**config.mk**
```make
export PLATFORM = ihp-sg13g2
export DESIGN_NAME = ctrl_mdio_sched_flat
export DESIGN_NICKNAME = d
export VERILOG_FILES = /design/src/rtl/ctrl_mdio_sched_if.sv /design/src/rtl/ctrl_mdio_sched.sv /design/src/flat_wrapper.sv
export SDC_FILE = /design/constraint.sdc
export NUM_CORES = 1
export LEC_CHECK = 0
export BUFFER_PORTS_ARGS = -buffer_cell sg13g2_buf_1
export CAP_MARGIN = 20
export CORE_MARGIN = 22
export CORE_UTILIZATION = 50
export DETAILED_ROUTE_END_ITERATION = 12
export GPL_TIMING_DRIVEN = 0
export PLACE_DENSITY = 0.78
export SYNTH_ARGS = -nofsm -noshare
export SYNTH_HDL_FRONTEND = slang
export SYNTH_SLANG_ARGS = --single-unit
```
**constraint.sdc**
```tcl
create_clock -name up_clk -period 3.2 [get_ports up_clk]
set_input_delay 0.32 -clock up_clk [delete_from_list [all_inputs] [get_ports up_clk]]
set_output_delay 0.32 -clock up_clk [all_outputs]
set_load 0.02 [all_outputs]
```
**src/rtl/ctrl_mdio_sched_if.sv**
```systemverilog
// CPU request port and MDIO master command/readback bus of the MDIO scheduler.
// slave is the scheduler side, master the CPU/MDIO-master side.
interface ctrl_mdio_sched_if;
    logic        cpu_req;
    logic [31:0] cpu_cmd;
    logic        cpu_busy;
    logic        cpu_done;
    logic [15:0] cpu_rdata;
    logic        cpu_err;
    logic        mdio_wr;
    logic [31:0] mdio_data_wr;
    logic [31:0] mdio_data_rd;

    modport slave (
        input  cpu_req, cpu_cmd, mdio_data_rd,
        output cpu_busy, cpu_done, cpu_rdata, cpu_err, mdio_wr, mdio_data_wr
    );

    modport master (
        output cpu_req, cpu_cmd, mdio_data_rd,
        input  cpu_busy, cpu_done, cpu_rdata, cpu_err, mdio_wr, mdio_data_wr
    );
endinterface

```
**src/rtl/ctrl_mdio_sched.sv**
```systemverilog
// Shares one MDIO master between CPU one-shot accesses and a periodic status poller.
// Optional irq/irq_clr ports are built only when CTRL_MDIO_SCHED_IRQ_EN is defined.
module ctrl_mdio_sched #(
    parameter logic [4:0]  POLL_PHY    = 5'd0,
    parameter logic [4:0]  POLL_REG    = 5'd1,
    parameter logic [23:0] POLL_PERIOD = 24'd1000000,
    parameter logic [19:0] TIMEOUT     = 20'd65535
) (
    input  logic                   rst,
    input  logic                   up_clk,
    ctrl_mdio_sched_if.slave       bus,
    input  logic                   poll_en,
    output logic [15:0]            poll_status,
    output logic                   poll_valid,
    output logic                   link_up,
    output logic                   link_chg
`ifdef CTRL_MDIO_SCHED_IRQ_EN
    ,
    output logic                   irq,
    input  logic                   irq_clr
`endif
);

    typedef enum logic [2:0] {
        IDLE,
        ISSUE,
        WAIT_START,
        WAIT_DONE,
        COMPLETE
    } state_t;

    localparam logic        OWN_CPU  = 1'b0;
    localparam logic        OWN_POLL = 1'b1;
    localparam logic [31:0] POLL_CMD = {2'b10, 1'b0, POLL_PHY, 3'b000, POLL_REG, 16'h0000};

    state_t      state_q, state_d;
    logic        owner_q, owner_d;
    logic [31:0] cpu_cmd_q, cpu_cmd_d;
    logic        cpu_pend_q, cpu_pend_d;
    logic        poll_pend_q, poll_pend_d;
    logic [23:0] poll_cnt_q, poll_cnt_d;
    logic [19:0] to_cnt_q, to_cnt_d;
    logic        cpu_busy_q, cpu_busy_d;
    logic        cpu_done_q, cpu_done_d;
    logic [15:0] cpu_rdata_q, cpu_rdata_d;
    logic        cpu_err_q, cpu_err_d;
    logic [15:0] poll_status_q, poll_status_d;
    logic        poll_valid_q, poll_valid_d;
    logic        link_chg_q, link_chg_d;
    logic [31:0] mdio_data_wr_q, mdio_data_wr_d;

    logic        poll_wrap;
    logic        poll_clr;
    logic        fin;
    logic        fin_err;
    logic [15:0] fin_data;
    logic        rd_done;
    logic        timeout_hit;
    logic        unused_rd;

    assign rd_done   = bus.mdio_data_rd[29];
    assign unused_rd = ^{bus.mdio_data_rd[31:30], bus.mdio_data_rd[28:16]};

    // ISSUE and the edge into COMPLETE account for two of the TIMEOUT cycles,
    // so COMPLETE lands exactly TIMEOUT cycles after the ISSUE cycle.
    assign timeout_hit = (to_cnt_q >= (TIMEOUT - 20'd2));

    always_comb begin
        state_d        = state_q;
        owner_d        = owner_q;
        cpu_cmd_d      = cpu_cmd_q;
        cpu_pend_d     = cpu_pend_q;
        poll_cnt_d     = poll_cnt_q;
        to_cnt_d       = to_cnt_q;
        cpu_busy_d     = cpu_busy_q;
        cpu_done_d     = 1'b0;
        cpu_rdata_d    = cpu_rdata_q;
        cpu_err_d      = cpu_err_q;
        poll_status_d  = poll_status_q;
        poll_valid_d   = poll_valid_q;
        link_chg_d     = 1'b0;
        mdio_data_wr_d = mdio_data_wr_q;
        poll_wrap      = 1'b0;
        poll_clr       = 1'b0;
        fin            = 1'b0;
        fin_err        = 1'b0;
        fin_data       = 16'h0000;

        if (bus.cpu_req && !cpu_busy_q) begin
            cpu_cmd_d  = bus.cpu_cmd;
            cpu_pend_d = 1'b1;
            cpu_busy_d = 1'b1;
        end

        if (!poll_en) begin
            poll_cnt_d = 24'd0;
        end else if (poll_cnt_q == (POLL_PERIOD - 24'd1)) begin
            poll_cnt_d = 24'd0;
            poll_wrap  = 1'b1;
        end else begin
            poll_cnt_d = poll_cnt_q + 24'd1;
        end

        case (state_q)
            IDLE: begin
                if (cpu_pend_q) begin
                    owner_d        = OWN_CPU;
                    mdio_data_wr_d = cpu_cmd_q;
                    state_d        = ISSUE;
                end else if (poll_pend_q) begin
                    owner_d        = OWN_POLL;
                    mdio_data_wr_d = POLL_CMD;
                    state_d        = ISSUE;
                end
            end
            ISSUE: begin
                to_cnt_d = 20'd0;
                if (owner_q == OWN_CPU) begin
                    cpu_pend_d = 1'b0;
                end else begin
                    poll_clr = 1'b1;
                end
                state_d = WAIT_START;
            end
            WAIT_START: begin
                to_cnt_d = to_cnt_q + 20'd1;
                // The master's done flag is stale while idle; only trust it after a low.
                if (timeout_hit) begin
                    fin     = 1'b1;
                    fin_err = 1'b1;
                end else if (!rd_done) begin
                    state_d = WAIT_DONE;
                end
            end
            WAIT_DONE: begin
                to_cnt_d = to_cnt_q + 20'd1;
                if (rd_done) begin
                    fin      = 1'b1;
                    fin_data = bus.mdio_data_rd[15:0];
                end else if (timeout_hit) begin
                    fin     = 1'b1;
                    fin_err = 1'b1;
                end
            end
            COMPLETE: begin
                state_d = IDLE;
            end
            default: begin
                state_d = IDLE;
            end
        endcase

        // Results are registered on the edge into COMPLETE so they are visible during it.
        if (fin) begin
            state_d = COMPLETE;
            if (owner_q == OWN_CPU) begin
                cpu_done_d = 1'b1;
                cpu_busy_d = 1'b0;
                cpu_err_d  = fin_err;
                if (mdio_data_wr_q[31:30] == 2'b10) begin
                    cpu_rdata_d = fin_data;
                end
            end else if (!fin_err) begin
                poll_status_d = fin_data;
                poll_valid_d  = 1'b1;
                link_chg_d    = fin_data[2] ^ poll_status_q[2];
            end
        end

        // A wrap in the same cycle as the poll's ISSUE starts a fresh period.
        poll_pend_d = poll_en ? ((poll_pend_q & ~poll_clr) | poll_wrap) : 1'b0;
    end

    always_ff @(posedge up_clk or posedge rst) begin
        if (rst) begin
            state_q        <= IDLE;
            owner_q        <= OWN_CPU;
            cpu_cmd_q      <= 32'h0;
            cpu_pend_q     <= 1'b0;
            poll_pend_q    <= 1'b0;
            poll_cnt_q     <= 24'd0;
            to_cnt_q       <= 20'd0;
            cpu_busy_q     <= 1'b0;
            cpu_done_q     <= 1'b0;
            cpu_rdata_q    <= 16'h0;
            cpu_err_q      <= 1'b0;
            poll_status_q  <= 16'h0;
            poll_valid_q   <= 1'b0;
            link_chg_q     <= 1'b0;
            mdio_data_wr_q <= 32'h0;
        end else begin
            state_q        <= state_d;
            owner_q        <= owner_d;
            cpu_cmd_q      <= cpu_cmd_d;
            cpu_pend_q     <= cpu_pend_d;
            poll_pend_q    <= poll_pend_d;
            poll_cnt_q     <= poll_cnt_d;
            to_cnt_q       <= to_cnt_d;
            cpu_busy_q     <= cpu_busy_d;
            cpu_done_q     <= cpu_done_d;
            cpu_rdata_q    <= cpu_rdata_d;
            cpu_err_q      <= cpu_err_d;
            poll_status_q  <= poll_status_d;
            poll_valid_q   <= poll_valid_d;
            link_chg_q     <= link_chg_d;
            mdio_data_wr_q <= mdio_data_wr_d;
        end
    end

`ifdef CTRL_MDIO_SCHED_IRQ_EN
    logic irq_q, irq_d;

    always_comb begin
        irq_d = irq_q;
        if (irq_clr) begin
            irq_d = 1'b0;
        end
        if (link_chg_d || (cpu_done_d && cpu_err_d)) begin
            irq_d = 1'b1;
        end
    end

    always_ff @(posedge up_clk or posedge rst) begin
        if (rst) begin
            irq_q <= 1'b0;
        end else begin
            irq_q <= irq_d;
        end
    end

    assign irq = irq_q;
`endif

    assign bus.mdio_wr      = (state_q == ISSUE);
    assign bus.mdio_data_wr = mdio_data_wr_q;
    assign bus.cpu_busy     = cpu_busy_q;
    assign bus.cpu_done     = cpu_done_q;
    assign bus.cpu_rdata    = cpu_rdata_q;
    assign bus.cpu_err      = cpu_err_q;
    assign poll_status      = poll_status_q;
    assign poll_valid       = poll_valid_q;
    assign link_up          = poll_status_q[2];
    assign link_chg         = link_chg_q;

endmodule

```
**src/flat_wrapper.sv**
```systemverilog
// flat-port wrapper written by rule: the top's interface ports become plain ports
module ctrl_mdio_sched_flat 
#(
    parameter logic [4:0]  POLL_PHY    = 5'd0,
    parameter logic [4:0]  POLL_REG    = 5'd1,
    parameter logic [23:0] POLL_PERIOD = 24'd1000000,
    parameter logic [19:0] TIMEOUT     = 20'd65535
)
  (rst, up_clk, poll_en, poll_status, poll_valid, link_up, link_chg, bus_cpu_req, bus_cpu_cmd, bus_mdio_data_rd, bus_cpu_busy, bus_cpu_done, bus_cpu_rdata, bus_cpu_err, bus_mdio_wr, bus_mdio_data_wr);
  ctrl_mdio_sched_if bus_i ();
  input  logic rst;
  input  logic up_clk;
  input  logic poll_en;
  output logic [15:0] poll_status;
  output logic poll_valid;
  output logic link_up;
  output logic link_chg;
  input wire logic [$bits(bus_i.cpu_req)-1:0] bus_cpu_req;
  input wire logic [$bits(bus_i.cpu_cmd)-1:0] bus_cpu_cmd;
  input wire logic [$bits(bus_i.mdio_data_rd)-1:0] bus_mdio_data_rd;
  output wire logic [$bits(bus_i.cpu_busy)-1:0] bus_cpu_busy;
  output wire logic [$bits(bus_i.cpu_done)-1:0] bus_cpu_done;
  output wire logic [$bits(bus_i.cpu_rdata)-1:0] bus_cpu_rdata;
  output wire logic [$bits(bus_i.cpu_err)-1:0] bus_cpu_err;
  output wire logic [$bits(bus_i.mdio_wr)-1:0] bus_mdio_wr;
  output wire logic [$bits(bus_i.mdio_data_wr)-1:0] bus_mdio_data_wr;
  assign bus_i.cpu_req = bus_cpu_req;
  assign bus_i.cpu_cmd = bus_cpu_cmd;
  assign bus_i.mdio_data_rd = bus_mdio_data_rd;
  assign bus_cpu_busy = bus_i.cpu_busy;
  assign bus_cpu_done = bus_i.cpu_done;
  assign bus_cpu_rdata = bus_i.cpu_rdata;
  assign bus_cpu_err = bus_i.cpu_err;
  assign bus_mdio_wr = bus_i.mdio_wr;
  assign bus_mdio_data_wr = bus_i.mdio_data_wr;
  ctrl_mdio_sched #(.POLL_PHY(POLL_PHY), .POLL_REG(POLL_REG), .POLL_PERIOD(POLL_PERIOD), .TIMEOUT(TIMEOUT)) u_core (.rst(rst), .up_clk(up_clk), .bus(bus_i), .poll_en(poll_en), .poll_status(poll_status), .poll_valid(poll_valid), .link_up(link_up), .link_chg(link_chg));
endmodule
```
* After elaboration in Yosys (flattened, before gate mapping)
Index checks and enable logic that the tools add are counted.
** Cells by class
- $add $sub $neg :: 2
- $lt $le $gt $ge :: 1
- Eq/ne operators :: 9
- Mux-type cells :: 36
- Bitwise operators :: 6
- Reductions and logical operators :: 11
** Operators by type and width (count)
- $mux 32 :: 2
- $mux 24 :: 2
- $pmux 20 s2 :: 1
- $mux 16 :: 2
- $add 24x1->24 const B :: 1
- $eq 24x20->1 const B :: 1
- $mux 1 :: 21
- $add 20x1->20 const B :: 1
- $ge 20x16->1 const B :: 1
- $mux 3 :: 5
- $pmux 3 s4 :: 1
- $eq 3x2->1 const B :: 2
- $ne 3x2->1 const B :: 2
- $reduce_and 3->1 :: 2
- $ne 4x1->1 const B :: 1
- $pmux 1 s2 :: 2
- $reduce_and 2->1 :: 2
- $reduce_and 4->1 :: 1
- $reduce_bool 2->1 :: 2
- $eq 3x1->1 const B :: 1
- $logic_not 3->1 :: 1
- $not 1->1 :: 3
- $eq 2x2->1 const B :: 1
- $ne 2x1->1 const B :: 1
- 6 further kinds :: 6
** Word-level totals
- Bits in registers :: 151
- Input bits :: 68
- Output and inout port bits :: 71
- Word-level logic and storage cells :: 80

* Logic depth before layout (Yosys ltp)
Gate-level depths: netlist of run 1.
- Word-level depth :: 7
- Mapped depth :: 8

* Least setup slack after synthesis of run 1
Ideal clock, no wire load.
- Path type :: reg-to-reg
- Start :: register u_core.poll_cnt_q[0]
- End :: register u_core.poll_cnt_q[23]
- Library setup time :: 0.122 ns
- Arrival time :: 1.038 ns
- Required time :: 3.078 ns
- Setup slack :: 2.040 ns
- Cell stages (with the launch flop) :: 8
- Path buffers :: 3
- Cells stage by stage :: dfrbpq_1 > buf_4 > nand4_1 > buf_1 > or4_1 > buf_4 > nor3_1 > mux2_1
** On the way
- Longest elaborated chain between the ends :: 3
- Elaborated cells between the ends (all ways) :: 4
** RTL lines
- from (decl) :: RTL line ctrl_mdio_sched.sv:41 : logic [23:0] poll_cnt_q, poll_cnt_d;
- from (signal assigned) :: RTL line ctrl_mdio_sched.sv:197 : poll_cnt_q <= poll_cnt_d;
- $add 24x1->24 or $eq 24x20->1 (tied branches) :: RTL line ctrl_mdio_sched.sv:101, ctrl_mdio_sched.sv:97
- $mux 24 (*) :: RTL line ctrl_mdio_sched.sv:97 : end else if (poll_cnt_q == (POLL_PERIOD - 24'd1)) begin
- $mux 24 (*) :: RTL line ctrl_mdio_sched.sv:95 : if (!poll_en) begin
- named net u_core.poll_cnt_d[23] :: RTL line ctrl_mdio_sched.sv:41
Mark *: on every way through the listed nets, which the timed path passes. The rest lies on a longest branch.
A chain may end at the register's enable or synchronous reset.

* Worst setup path after layout of run 1
- Start :: register u_core.to_cnt_q[11]
- End :: register u_core.cpu_done_q, in the netlist u_core.bus.cpu_done
** On the way
- Longest elaborated chain between the ends :: 5
** RTL lines
- from (decl) :: RTL line ctrl_mdio_sched.sv:42 : logic [19:0] to_cnt_q, to_cnt_d;
- from (signal assigned) :: RTL line ctrl_mdio_sched.sv:198 : to_cnt_q <= to_cnt_d;
- $ge 20x16->1 (*) :: RTL line ctrl_mdio_sched.sv:66 : assign timeout_hit = (to_cnt_q >= (TIMEOUT - 20'd2));
- $mux 1 (*) :: RTL line ctrl_mdio_sched.sv:128, ctrl_mdio_sched.sv:140
- $mux 1 :: RTL line ctrl_mdio_sched.sv:137 : if (rd_done) begin
- $pmux 1 s2 (*) :: RTL line ctrl_mdio_sched.sv:104 : case (state_q)
- $mux 1 (*) :: RTL line ctrl_mdio_sched.sv:154 : if (fin) begin
- named net u_core.cpu_done_d :: RTL line ctrl_mdio_sched.sv:44 : logic cpu_done_q, cpu_done_d;
- to (signal assigned) :: RTL line ctrl_mdio_sched.sv:200 : cpu_done_q <= cpu_done_d;
- to (decl) :: RTL line ctrl_mdio_sched.sv:44
Marked as above.

==> results of run 1 <==
-- kinds of logic after synthesis --
kind of cell / count (synthesis) / share of synthesized area [%]
flip-flops: 151 / 60.7
AND/OR/NAND/NOR: 149 / 11.8
AO/OA/AOI/OAI: 131 / 11.1
buffers and inverters: 110 / 6.91
multiplexers: 55 / 8.19
XOR/XNOR: 11 / 1.31
-- synthesized netlist by cell type, types with 9 or more instances --
cell type / n
mux2_1: 55
nand3_1: 14
a221oi_1: 9
buf_1: 18
and2_1: 12
buf_2: 12
or3_1: 14
nor2_1: 26
a21oi_1: 14
o21ai_1: 52
dfrbpq_1: 151
nor3_1: 12
a22oi_1: 51
nand4_1: 13
nand2_1: 21
inv_1: 69
-- metrics by stage --
stage | power [uW] | utilization, % | TNS [ps]
final | 6920 | 62.0 | 0
after global routing | 7200 | 62.0 | 0
after CTS | 6960 | 62.0 | 0
after detailed placement | 4810 | 55.6 | 0
after global placement | 4740 | 54.1 | -106690
after floorplan | 4350 | - | 0
-- path summary, 6_finish.rpt --
check,cells after the start,from,end,slack (ps)
max,9,u_core.to_cnt_q[11],u_core.bus.cpu_done,1430
min,2,bus_cpu_cmd[8],u_core.cpu_cmd_q[8],140
max reg2reg,9,u_core.to_cnt_q[11],u_core.bus.cpu_done,1430
min reg2reg,1,u_core.poll_valid,u_core.poll_valid,280
max in group asynchronous,6,rst,u_core.cpu_cmd_q[29],2000
min in group asynchronous,3,rst,u_core.poll_pend_q,370
-- layout make-up --
type / instances / share of cell area [%]
buffer: 41 / 3.11
clock buffer: 49 / 10.0
clock inverter: 9 / 0.327
inverter: 69 / 2.50
multi-input combinational: 346 / 26.3
sequential: 151 / 49.3
timing repair buffer: 174 / 8.42
-- worst reg2reg max path, stage delays in order (launching register included) --
cell and delay, ps:
dfrbpq_1 180, buf_8 80, nand4_1 230, or3_1 250, o21ai_1 150, buf_8 110
buf_1 220, buf_16 140, buf_1 170, and2_1 120
-- per-layer routing --
layer	vias to the layer above	routed length [um]	GRT usage (%)
Metal1	2712	-	-
Metal2	2496	13000	21.4
Metal3	104	10300	12.5
Metal4	0	776	0.203
Metal5	-	0	0
-- placed cells by master (no fill, tap or decap) --
master | netlist | final
a21o_1 | 5 | 5
a21oi_1 | 14 | 14
a221oi_1 | 9 | 9
a22oi_1 | 51 | 51
and2_1 | 12 | 12
and3_1 | 3 | 3
and4_1 | 3 | 3
buf_1 | 18 | 192
buf_16 | 1 | 17
buf_2 | 12 | 12
buf_4 | 6 | 6
buf_8 | 4 | 37
dfrbpq_1 | 151 | 151
inv_1 | 69 | 78
mux2_1 | 55 | 55
nand2_1 | 21 | 21
nand2b_1 | 7 | 7
nand2b_2 | 1 | 1
nand3_1 | 14 | 14
nand3b_1 | 1 | 1
nand4_1 | 13 | 13
nor2_1 | 26 | 26
nor2b_1 | 5 | 5
nor3_1 | 12 | 12
nor4_1 | 8 | 8
nor4_2 | 2 | 2
o21ai_1 | 52 | 52
or2_1 | 3 | 3
or3_1 | 14 | 14
or4_1 | 4 | 4
xnor2_1 | 8 | 8
xor2_1 | 3 | 3
-- state kept, by name, indices dropped and copies added, names as in the netlist --
signal	cells
u_core.poll_cnt_q	24
u_core.owner_q	1
u_core.cpu_cmd_q	32
u_core.link_chg	1
u_core.to_cnt_q	20
u_core.cpu_pend_q	1
u_core.bus.cpu_done	1
u_core.state_q	3
u_core.poll_status	16
u_core.bus.cpu_err	1
u_core.poll_valid	1
u_core.bus.cpu_rdata	16
u_core.bus.cpu_busy	1
u_core.poll_pend_q	1
u_core.bus.mdio_data_wr	32
-- power breakdown --
part	internal (uW)	switching (uW)
clock network	1490	641
registers	3320	205
logic	534	735
==> results.toml, run 1 <==
[status]
status = "finished, violations left"
violations = "max-fanout violations"

[yosys]
synth_warnings = 1
synth_top_area_share_pct = 60.7
seq_area_frac_synth_pct = 60.7
syn-num-nets = 675
ys_top_cells_by_area = "dfrbpq_1, mux2_1, a22oi_1"
ys_ff_latch = 151
yosysUniqueCellTypes = 32
synthCells = 607
post_synth.cell_area_avg_um2 = 20.1
yosys.area.top_type = "dfrbpq_1"
synth.cell_area_um2 = 12200
synth_ff_type = "dfrbpq_1"

[timing]
slew_headroom_pct = 84.9
rsz0062_at_grt = "no"
tightest_slew_ps = 377
finalSetupViolCount = 0
drv_fanout = 1
setup_slack_ps = 1430
max_freq_ghz = 0.567
holdWs_ps = 145
finalCritPeriodShare_pct = 55.2
hold_viol = 0
fin_worst_skew_ps = 5.53
fin_crit_ps = 1770
slew_violations = 0

[cts]
cts_max_level = 5
cts_tree = "built"
hold_buffers = 0
cts_sinks = 151
clock_path_buffers = 3
clkTransAtPathRegs_ps = 30
cts_buffers = 49
clk_latency_ps = 370
cts_setup_buffers = 0
root_buffer = "buf_8"
ctsResizeCount = 0

[global_routing]
antenna_found_initial = 0
grt_pass1_wl_um = 38100
grt_use_total_pct = 8.26
grt_max_degree = 17
overflow = 0
grt_pass1_vias = 5587

[cells_and_area]
ff_latch_area_um2 = 7400
stdcell_count = 839
num_antenna_cells = 0
drive_gt1_share_pct = 8.94
multi_input_comb_area_um2 = 3940
final_nets = 900
syn2layout_area_growth_pct = 23.1
design_area_um2 = 15000
fill_cells = 1154

[worst_setup_path]
critPathKind = "flip-flop to flip-flop"
worstPathRequired_ps = 3450
cp-end-kind = "flip-flop"
arrival_ps = 2010
worstPathBufferInverterCount = 5
cp_max_fo = 8
startpoint_type = "flip-flop"
cpLargestDelayFamily = "buffers and inverters"
slowest_stage = "or3_1"
critPathMaxStageDelay_ps = 250
cp_cell_sequence = "buf_8, nand4_1, or3_1, o21ai_1, buf_8, buf_1, buf_16, buf_1, and2_1"

[place]
portBuffers = 123
gp_congestion = 0.560
hpwl_um = 18300
pre_cts_ws_ps = 1450
placed_cells = 781
placed_area_um2 = 13400

[floorplanning]
fp.dieW_um = 200
chipHeight_um = 200
die_area_um2 = 40000
rows = 41
pin_count = 139
nWellTaps = 0
coreArea_um2 = 24200
start_util_pct = 50.4

[min_path]
worstHoldPathType = "primary input to flip-flop"

[pwr]
peakVddDrop_mv = 5.51
leakagePower_uw = 0.689
power_density_nw_per_um2 = 461

[route]
dr.pass1.iters = 5
drt_first_iter_violations = 288
num_vias = 5312
via_per_inst = 6.33
wire_per_inst_um = 28.8
drc_errors = 0
drt_wl_total_um = 24100
antenna_left = 0

[job]
maxCapViolCount = 0
(Power assumes the default switching activity.)
==> run 2, diff against run 1 <==
--- a/config.mk
+++ b/config.mk
@@ -8,10 +8,10 @@
 export BUFFER_PORTS_ARGS = -buffer_cell sg13g2_buf_1
 export CAP_MARGIN = 20
 export CORE_MARGIN = 22
-export CORE_UTILIZATION = 50
+export CORE_UTILIZATION = 55
 export DETAILED_ROUTE_END_ITERATION = 12
 export GPL_TIMING_DRIVEN = 0
-export PLACE_DENSITY = 0.78
+export PLACE_DENSITY = 0.82
 export SYNTH_ARGS = -nofsm -noshare
 export SYNTH_HDL_FRONTEND = slang
 export SYNTH_SLANG_ARGS = --single-unit
==> constraint.sdc (replaced) <==
create_clock -name up_clk -period 1.7 [get_ports up_clk]
set_input_delay 0.17 -clock up_clk [delete_from_list [all_inputs] [get_ports up_clk]]
set_output_delay 0.17 -clock up_clk [all_outputs]
set_load 0.02 [all_outputs]
==> run 2 against run 1 <==
  * The flow still finishes with violations (max-fanout violations)
  * Sequential share of layout area fell by 2.4 points
  * Worst hold slack got worse by 130 ps
  * Via count is 9.5% higher
  * First-iteration DRC count grew 16%
  * Clock power up 89%
  * Fmax is 11% higher
  * Combinational power is 100% higher
  * Routed wire length is 14% higher
==> results.toml, run 2 (synthesized netlist as in run 1, its figures left out) <==
[worst_setup_path]
arrival_ps = 1830
r2r_start = "u_core.to_cnt_q[0]"
r2r_cells = 8
cp-end-kind = "flip-flop"
critPathMaxStageDelay_ps = 300
cp_common_cell = "buf_1"
r2r-end = "u_core.to_cnt_q[12]"
r2r_slack_ps = 110
slowest_stage = "nor4_1"
cp_cell_sequence = "buf_8, buf_1, nand4_1, buf_4, buf_1, nor4_1, nand3_1, a22oi_1"
critPathKind = "flip-flop to flip-flop"
cp_max_fo = 8
startpoint_type = "flip-flop"
worstPathRequired_ps = 1940

[global_routing]
grt_pass1_vias = 5875
grt_pass1_wl_um = 42100
grt_use_total_pct = 9.99
overflow = 0
antenna_found_initial = 0
grt_max_degree = 17

[job]
maxCapViolCount = 0

[route]
antenna_left = 0
drt_wl_total_um = 27500
num_vias = 5814
drt-metal2-wl_um = 15300
wl_metal4_um = 1160
via_per_inst = 6.53
dr.pass1.iters = 5
drt_first_iter_violations = 333
drc_errors = 0
wire_per_inst_um = 30.8
metal3_length_um = 11000

[floorplanning]
rows = 39
fp.dieW_um = 193
start_util_pct = 55.7
coreArea_um2 = 21900
pin_count = 139
nWellTaps = 0
chipHeight_um = 193
die_area_um2 = 37200

[cts]
cts_tree = "built"
cts_buffers = 49
cts_max_level = 5
clkTransAtPathRegs_ps = 20
root_buffer = "buf_8"
cts_sinks = 151
clk_latency_ps = 380
clock_path_buffers = 3

[cells_and_area]
syn2layout_area_growth_pct = 29.5
final_cell_mix = "buf_1, dfrbpq_1, inv_1, mux2_1, o21ai_1"
drive_gt1_share_pct = 9.21
final_common_cell = "buf_1"
final_nets = 951
ff_latch_area_um2 = 7400
fill_cells = 855
num_antenna_cells = 0
design_area_um2 = 15800
multi_input_comb_area_um2 = 3940

[min_path]
worstHoldStart = "bus_mdio_data_rd[9]"
hold_depth = 2
min_to = "u_core.poll_status[9]"
worstHoldPathType = "primary input to flip-flop"

[pwr]
leakagePower_uw = 0.526
peakVddDrop_mv = 6.51
power_density_nw_per_um2 = 839

[place]
hpwl_um = 19400
portBuffers = 123
pre_cts_ws_ps = -72.4
placed_area_um2 = 13500
gp_congestion = 0.563

[status]
status = "finished, violations left"
violations = "max-fanout violations"

[timing]
setup_slack_ps = 105
drv_fanout = 1
hold_viol = 0
max_freq_ghz = 0.627
finalCritPeriodShare_pct = 93.8
holdWs_ps = 18.2
finalSetupViolCount = 0
fin_worst_skew_ps = 16.9
fin_setup_tns_ps = 0
slew_violations = 0
rsz0062_at_grt = "no"
tightest_slew_ps = 381
slew_headroom_pct = 84.8
fin_crit_ps = 1590
[run 2: worst max-delay path, delay by kind of cell, from the launching register on]
kind | cells | cell delay [ps]
flip-flops | 1 | 180
AO/OA/AOI/OAI | 1 | 100
buffers and inverters | 4 | 500
AND/OR/NAND/NOR | 3 | 690
[run 2: layer usage]
metal	up-vias	GRT usage, %	share of wire, %
Metal4	0	0.147	4.2
Metal1	2820	-	-
Metal3	201	14.0	40
Metal2	2793	27.5	56
Metal5	-	0	0
[run 2: final cells by class]
class / count / share of cell area [%]
multi-input combinational: 346 / 25.0
clock inverter: 9 / 0.310
buffer: 41 / 2.95
timing repair buffer: 225 / 12.9
inverter: 69 / 2.39
sequential: 151 / 46.9
clock buffer: 49 / 9.53
[run 2: per-stage QoR]
step	instances	total power (uW)	utilization, %
CTS	878	13200	71.5
global route	890	13700	72.2
finish	890	13200	72.2
global placement	730	8880	59.8
detailed placement	782	9110	61.5
floorplan	607	8170	-
[run 2: worst max path at each step]
stage                                   start                     endpoint  depth (start not counted)
after floorplan                           rst          u_core.bus.cpu_busy                          1
after CTS                 u_core.to_cnt_q[11]          u_core.bus.cpu_done                          9
final                      u_core.to_cnt_q[0]          u_core.to_cnt_q[12]                          8
after detailed placement  u_core.to_cnt_q[11]          u_core.bus.cpu_done                          9
after global placement                    rst  u_core.bus.mdio_data_wr[12]                          2
after global routing       u_core.to_cnt_q[6]          u_core.bus.cpu_done                         10
[run 2: timing repair]
action / in CTS / in global routing
setup endpoints to repair: 8 / 10
endpoints found under the hold margin: 39 / 6
pin swaps: 0 / 1
gates resized for setup: 1 / 3
hold buffers: 38 / 6
setup buffers: 0 / 6
[run 2: power breakdown]
part / internal, uW / switching (uW)
clock network: 2800 / 1220
logic: 1070 / 1480
registers: 6240 / 437
==> run 3, diff against run 2 <==
--- a/config.mk
+++ b/config.mk
@@ -5,11 +5,13 @@
 export SDC_FILE = /design/constraint.sdc
 export NUM_CORES = 1
 export LEC_CHECK = 0
+export ABC_AREA = 1
 export BUFFER_PORTS_ARGS = -buffer_cell sg13g2_buf_1
 export CAP_MARGIN = 20
 export CORE_MARGIN = 22
 export CORE_UTILIZATION = 55
 export DETAILED_ROUTE_END_ITERATION = 12
+export GPL_ROUTABILITY_DRIVEN = 0
 export GPL_TIMING_DRIVEN = 0
 export PLACE_DENSITY = 0.82
 export SYNTH_ARGS = -nofsm -noshare
==> run 3 against run 2 <==
  * Highest routed layer is now Metal5
  * Count of clock-buffer cells in the layout did not move
  * The flow still finishes with violations (max-fanout violations)
  * Total power down 4.6%
  * Fmax is 1.7% lower
  * Setup slack worse by 28 ps
  * Critical endpoint is now u_core.poll_cnt_q[23]
==> results.toml, run 3 <==
[status]
status = "finished, violations left"
violations = "max-fanout violations"

[worst_setup_path]
critPathKind = "flip-flop to flip-flop"
startpoint_type = "flip-flop"
r2r_cells = 11
cp-end-kind = "flip-flop"
worstPathRequired_ps = 1940
arrival_ps = 1860
r2r-end = "u_core.poll_cnt_q[23]"
r2r_slack_ps = 80
r2r_start = "u_core.poll_cnt_q[0]"
cp_max_fo = 4

[floorplanning]
pin_count = 139
chipHeight_um = 189
coreArea_um2 = 20800
die_area_um2 = 35900
start_util_pct = 55.9
fp.dieW_um = 189
rows = 38
nWellTaps = 0

[timing]
max_freq_ghz = 0.616
slew_violations = 0
tightest_slew_ps = 266
fin_crit_ps = 1620
drv_fanout = 1
hold_viol = 0
fin_worst_skew_ps = 12.7
fin_setup_tns_ps = 0
finalCritPeriodShare_pct = 95.5
slew_headroom_pct = 89.4
finalSetupViolCount = 0

[cts]
cts_max_level = 5
root_buffer = "buf_8"
clock_path_buffers = 3
clk_latency_ps = 370
cts_tree = "built"
cts_buffers = 49
clkTransAtPathRegs_ps = 30
cts_sinks = 151

[route]
dr.pass1.iters = 5
antenna_left = 0
wl_metal4_um = 2370
metal3_length_um = 10700
drt_first_iter_violations = 444
via_per_inst = 6.25
wire_per_inst_um = 29.3
drc_errors = 0
num_vias = 5883
drt-metal2-wl_um = 14500
drt_wl_total_um = 27600

[yosys]
synth_top_area_share_pct = 63.6
yosys.area.top_type = "dfrbpq_1"
yosysUniqueCellTypes = 24
syn-num-nets = 718
synth_ff_type = "dfrbpq_1"
ys_ff_latch = 151
seq_area_frac_synth_pct = 63.6
post_synth.cell_area_avg_um2 = 17.9
synth_top_cells_by_count = "dfrbpq_1, inv_1, nor2_1"
synth.cell_area_um2 = 11600
synth_most_common_cell = "dfrbpq_1"
ys_top_cells_by_area = "dfrbpq_1, o21ai_1, nor2_1"
synthCells = 650
synth_warnings = 1

[min_path]
hold_depth = 2
worstHoldStart = "bus_cpu_cmd[16]"
worstHoldPathType = "primary input to flip-flop"
min_to = "u_core.cpu_cmd_q[16]"

[cells_and_area]
final_nets = 1003
drive_gt1_share_pct = 10.6
syn2layout_area_growth_pct = 31.9
final_common_cell = "buf_1"
num_antenna_cells = 0
fill_cells = 780
final_cell_mix = "buf_1, dfrbpq_1, inv_1, nor2_1, o21ai_1"

[global_routing]
grt_pass1_wl_um = 41700
grt_pass1_vias = 5848
overflow = 0
grt_use_total_pct = 10.1
grt_max_degree = 17
antenna_found_initial = 0

[place]
hpwl_um = 17800
portBuffers = 123

[pwr]
power.total_uw = 12600
leakagePower_uw = 0.481
power_density_nw_per_um2 = 823
peakVddDrop_mv = 6.86

[job]
maxCapViolCount = 0
-- run 3: routing by layer --
layer	vias to the layer above	global-route usage [%]	share of wire, %
Metal5	-	0	0.062
Metal4	4	1.46	8.6
Metal3	314	13.8	39
Metal2	2760	27.1	53
Metal1	2805	-	-
-- run 3: final cells by class --
type                       instances  area [um^2]  area share (%)
inverter                          97          553            3.60
clock buffer                      49         1500            9.80
multi-input combinational        379         3630            23.7
timing repair buffer             237         2060            13.4
sequential                       151         7410            48.2
buffer                            20          147           0.957
clock inverter                     9         49.0           0.319
-- run 3: timing repair --
item	4_1_cts	5_1_grt
hold buffers	31	0
cloned	0	0
pin swaps	8	18
setup endpoints to repair	35	34
setup buffers	16	19
endpoints found under the hold margin	32	0
resized for setup	18	27
-- run 3: worst max path at each step --
stage	from	end	slack, ps	depth (start not counted)
after global placement	rst	u_core.cpu_cmd_q[14]	-450	2
after floorplan	rst	u_core.bus.cpu_busy	10	1
final	u_core.poll_cnt_q[0]	u_core.poll_cnt_q[23]	80	11
after CTS	u_core.to_cnt_q[12]	u_core.bus.cpu_rdata[4]	10	13
after global routing	u_core.poll_cnt_q[0]	u_core.poll_cnt_q[23]	-40	11
after detailed placement	u_core.state_q[1]	u_core.bus.cpu_rdata[1]	-400	14
-- run 3: cells by family (layout without fill, tap and decap cells) --
| group | count (synthesis) | in the layout | share of synthesized area, % |
|---|---|---|---|
| and+or+nand+nor | 232 | 232 | 16.3 |
| DFF | 151 | 151 | 63.6 |
| buffers and inverters | 120 | 412 | 6.11 |
| AOI/OAI and AO/OA | 114 | 114 | 8.90 |
| muxes | 32 | 32 | 4.99 |
| xor gates and xnor gates | 1 | 1 | 0.125 |
-- run 3: stage by stage --
stage | hold WS (ps) | cells | setup WS, ps | cell area [um^2] | util [%]
after floorplan | 256 | 650 | 9.53 | 11600 | -
after global placement | 269 | 773 | -448 | 12500 | 60.2
after detailed placement | 275 | 823 | -397 | 12900 | 61.9
after CTS | 9.21 | 927 | 12.8 | 15100 | 72.7
after global routing | 12.4 | 942 | -39.4 | 15400 | 73.7
final | 19.9 | 942 | 77.1 | 15400 | 73.7
-- run 3: worst max-delay path, cell delays in order (launching register included) --
cell and delay, ps:
dfrbpq_2 190, nand2_2 70, nor3_2 90, nand4_1 150
nor3_2 140, nand3_1 170, nor3_2 130, nand3_1 170
nor3_2 170, nand2_2 100, nand2b_2 30, nor2b_2 90
-- run 3: power breakdown --
part           switching (uW)  internal [uW]
sequential                305           6100
combinational            1470            704
clock                    1250           2800
total                    3030           9600
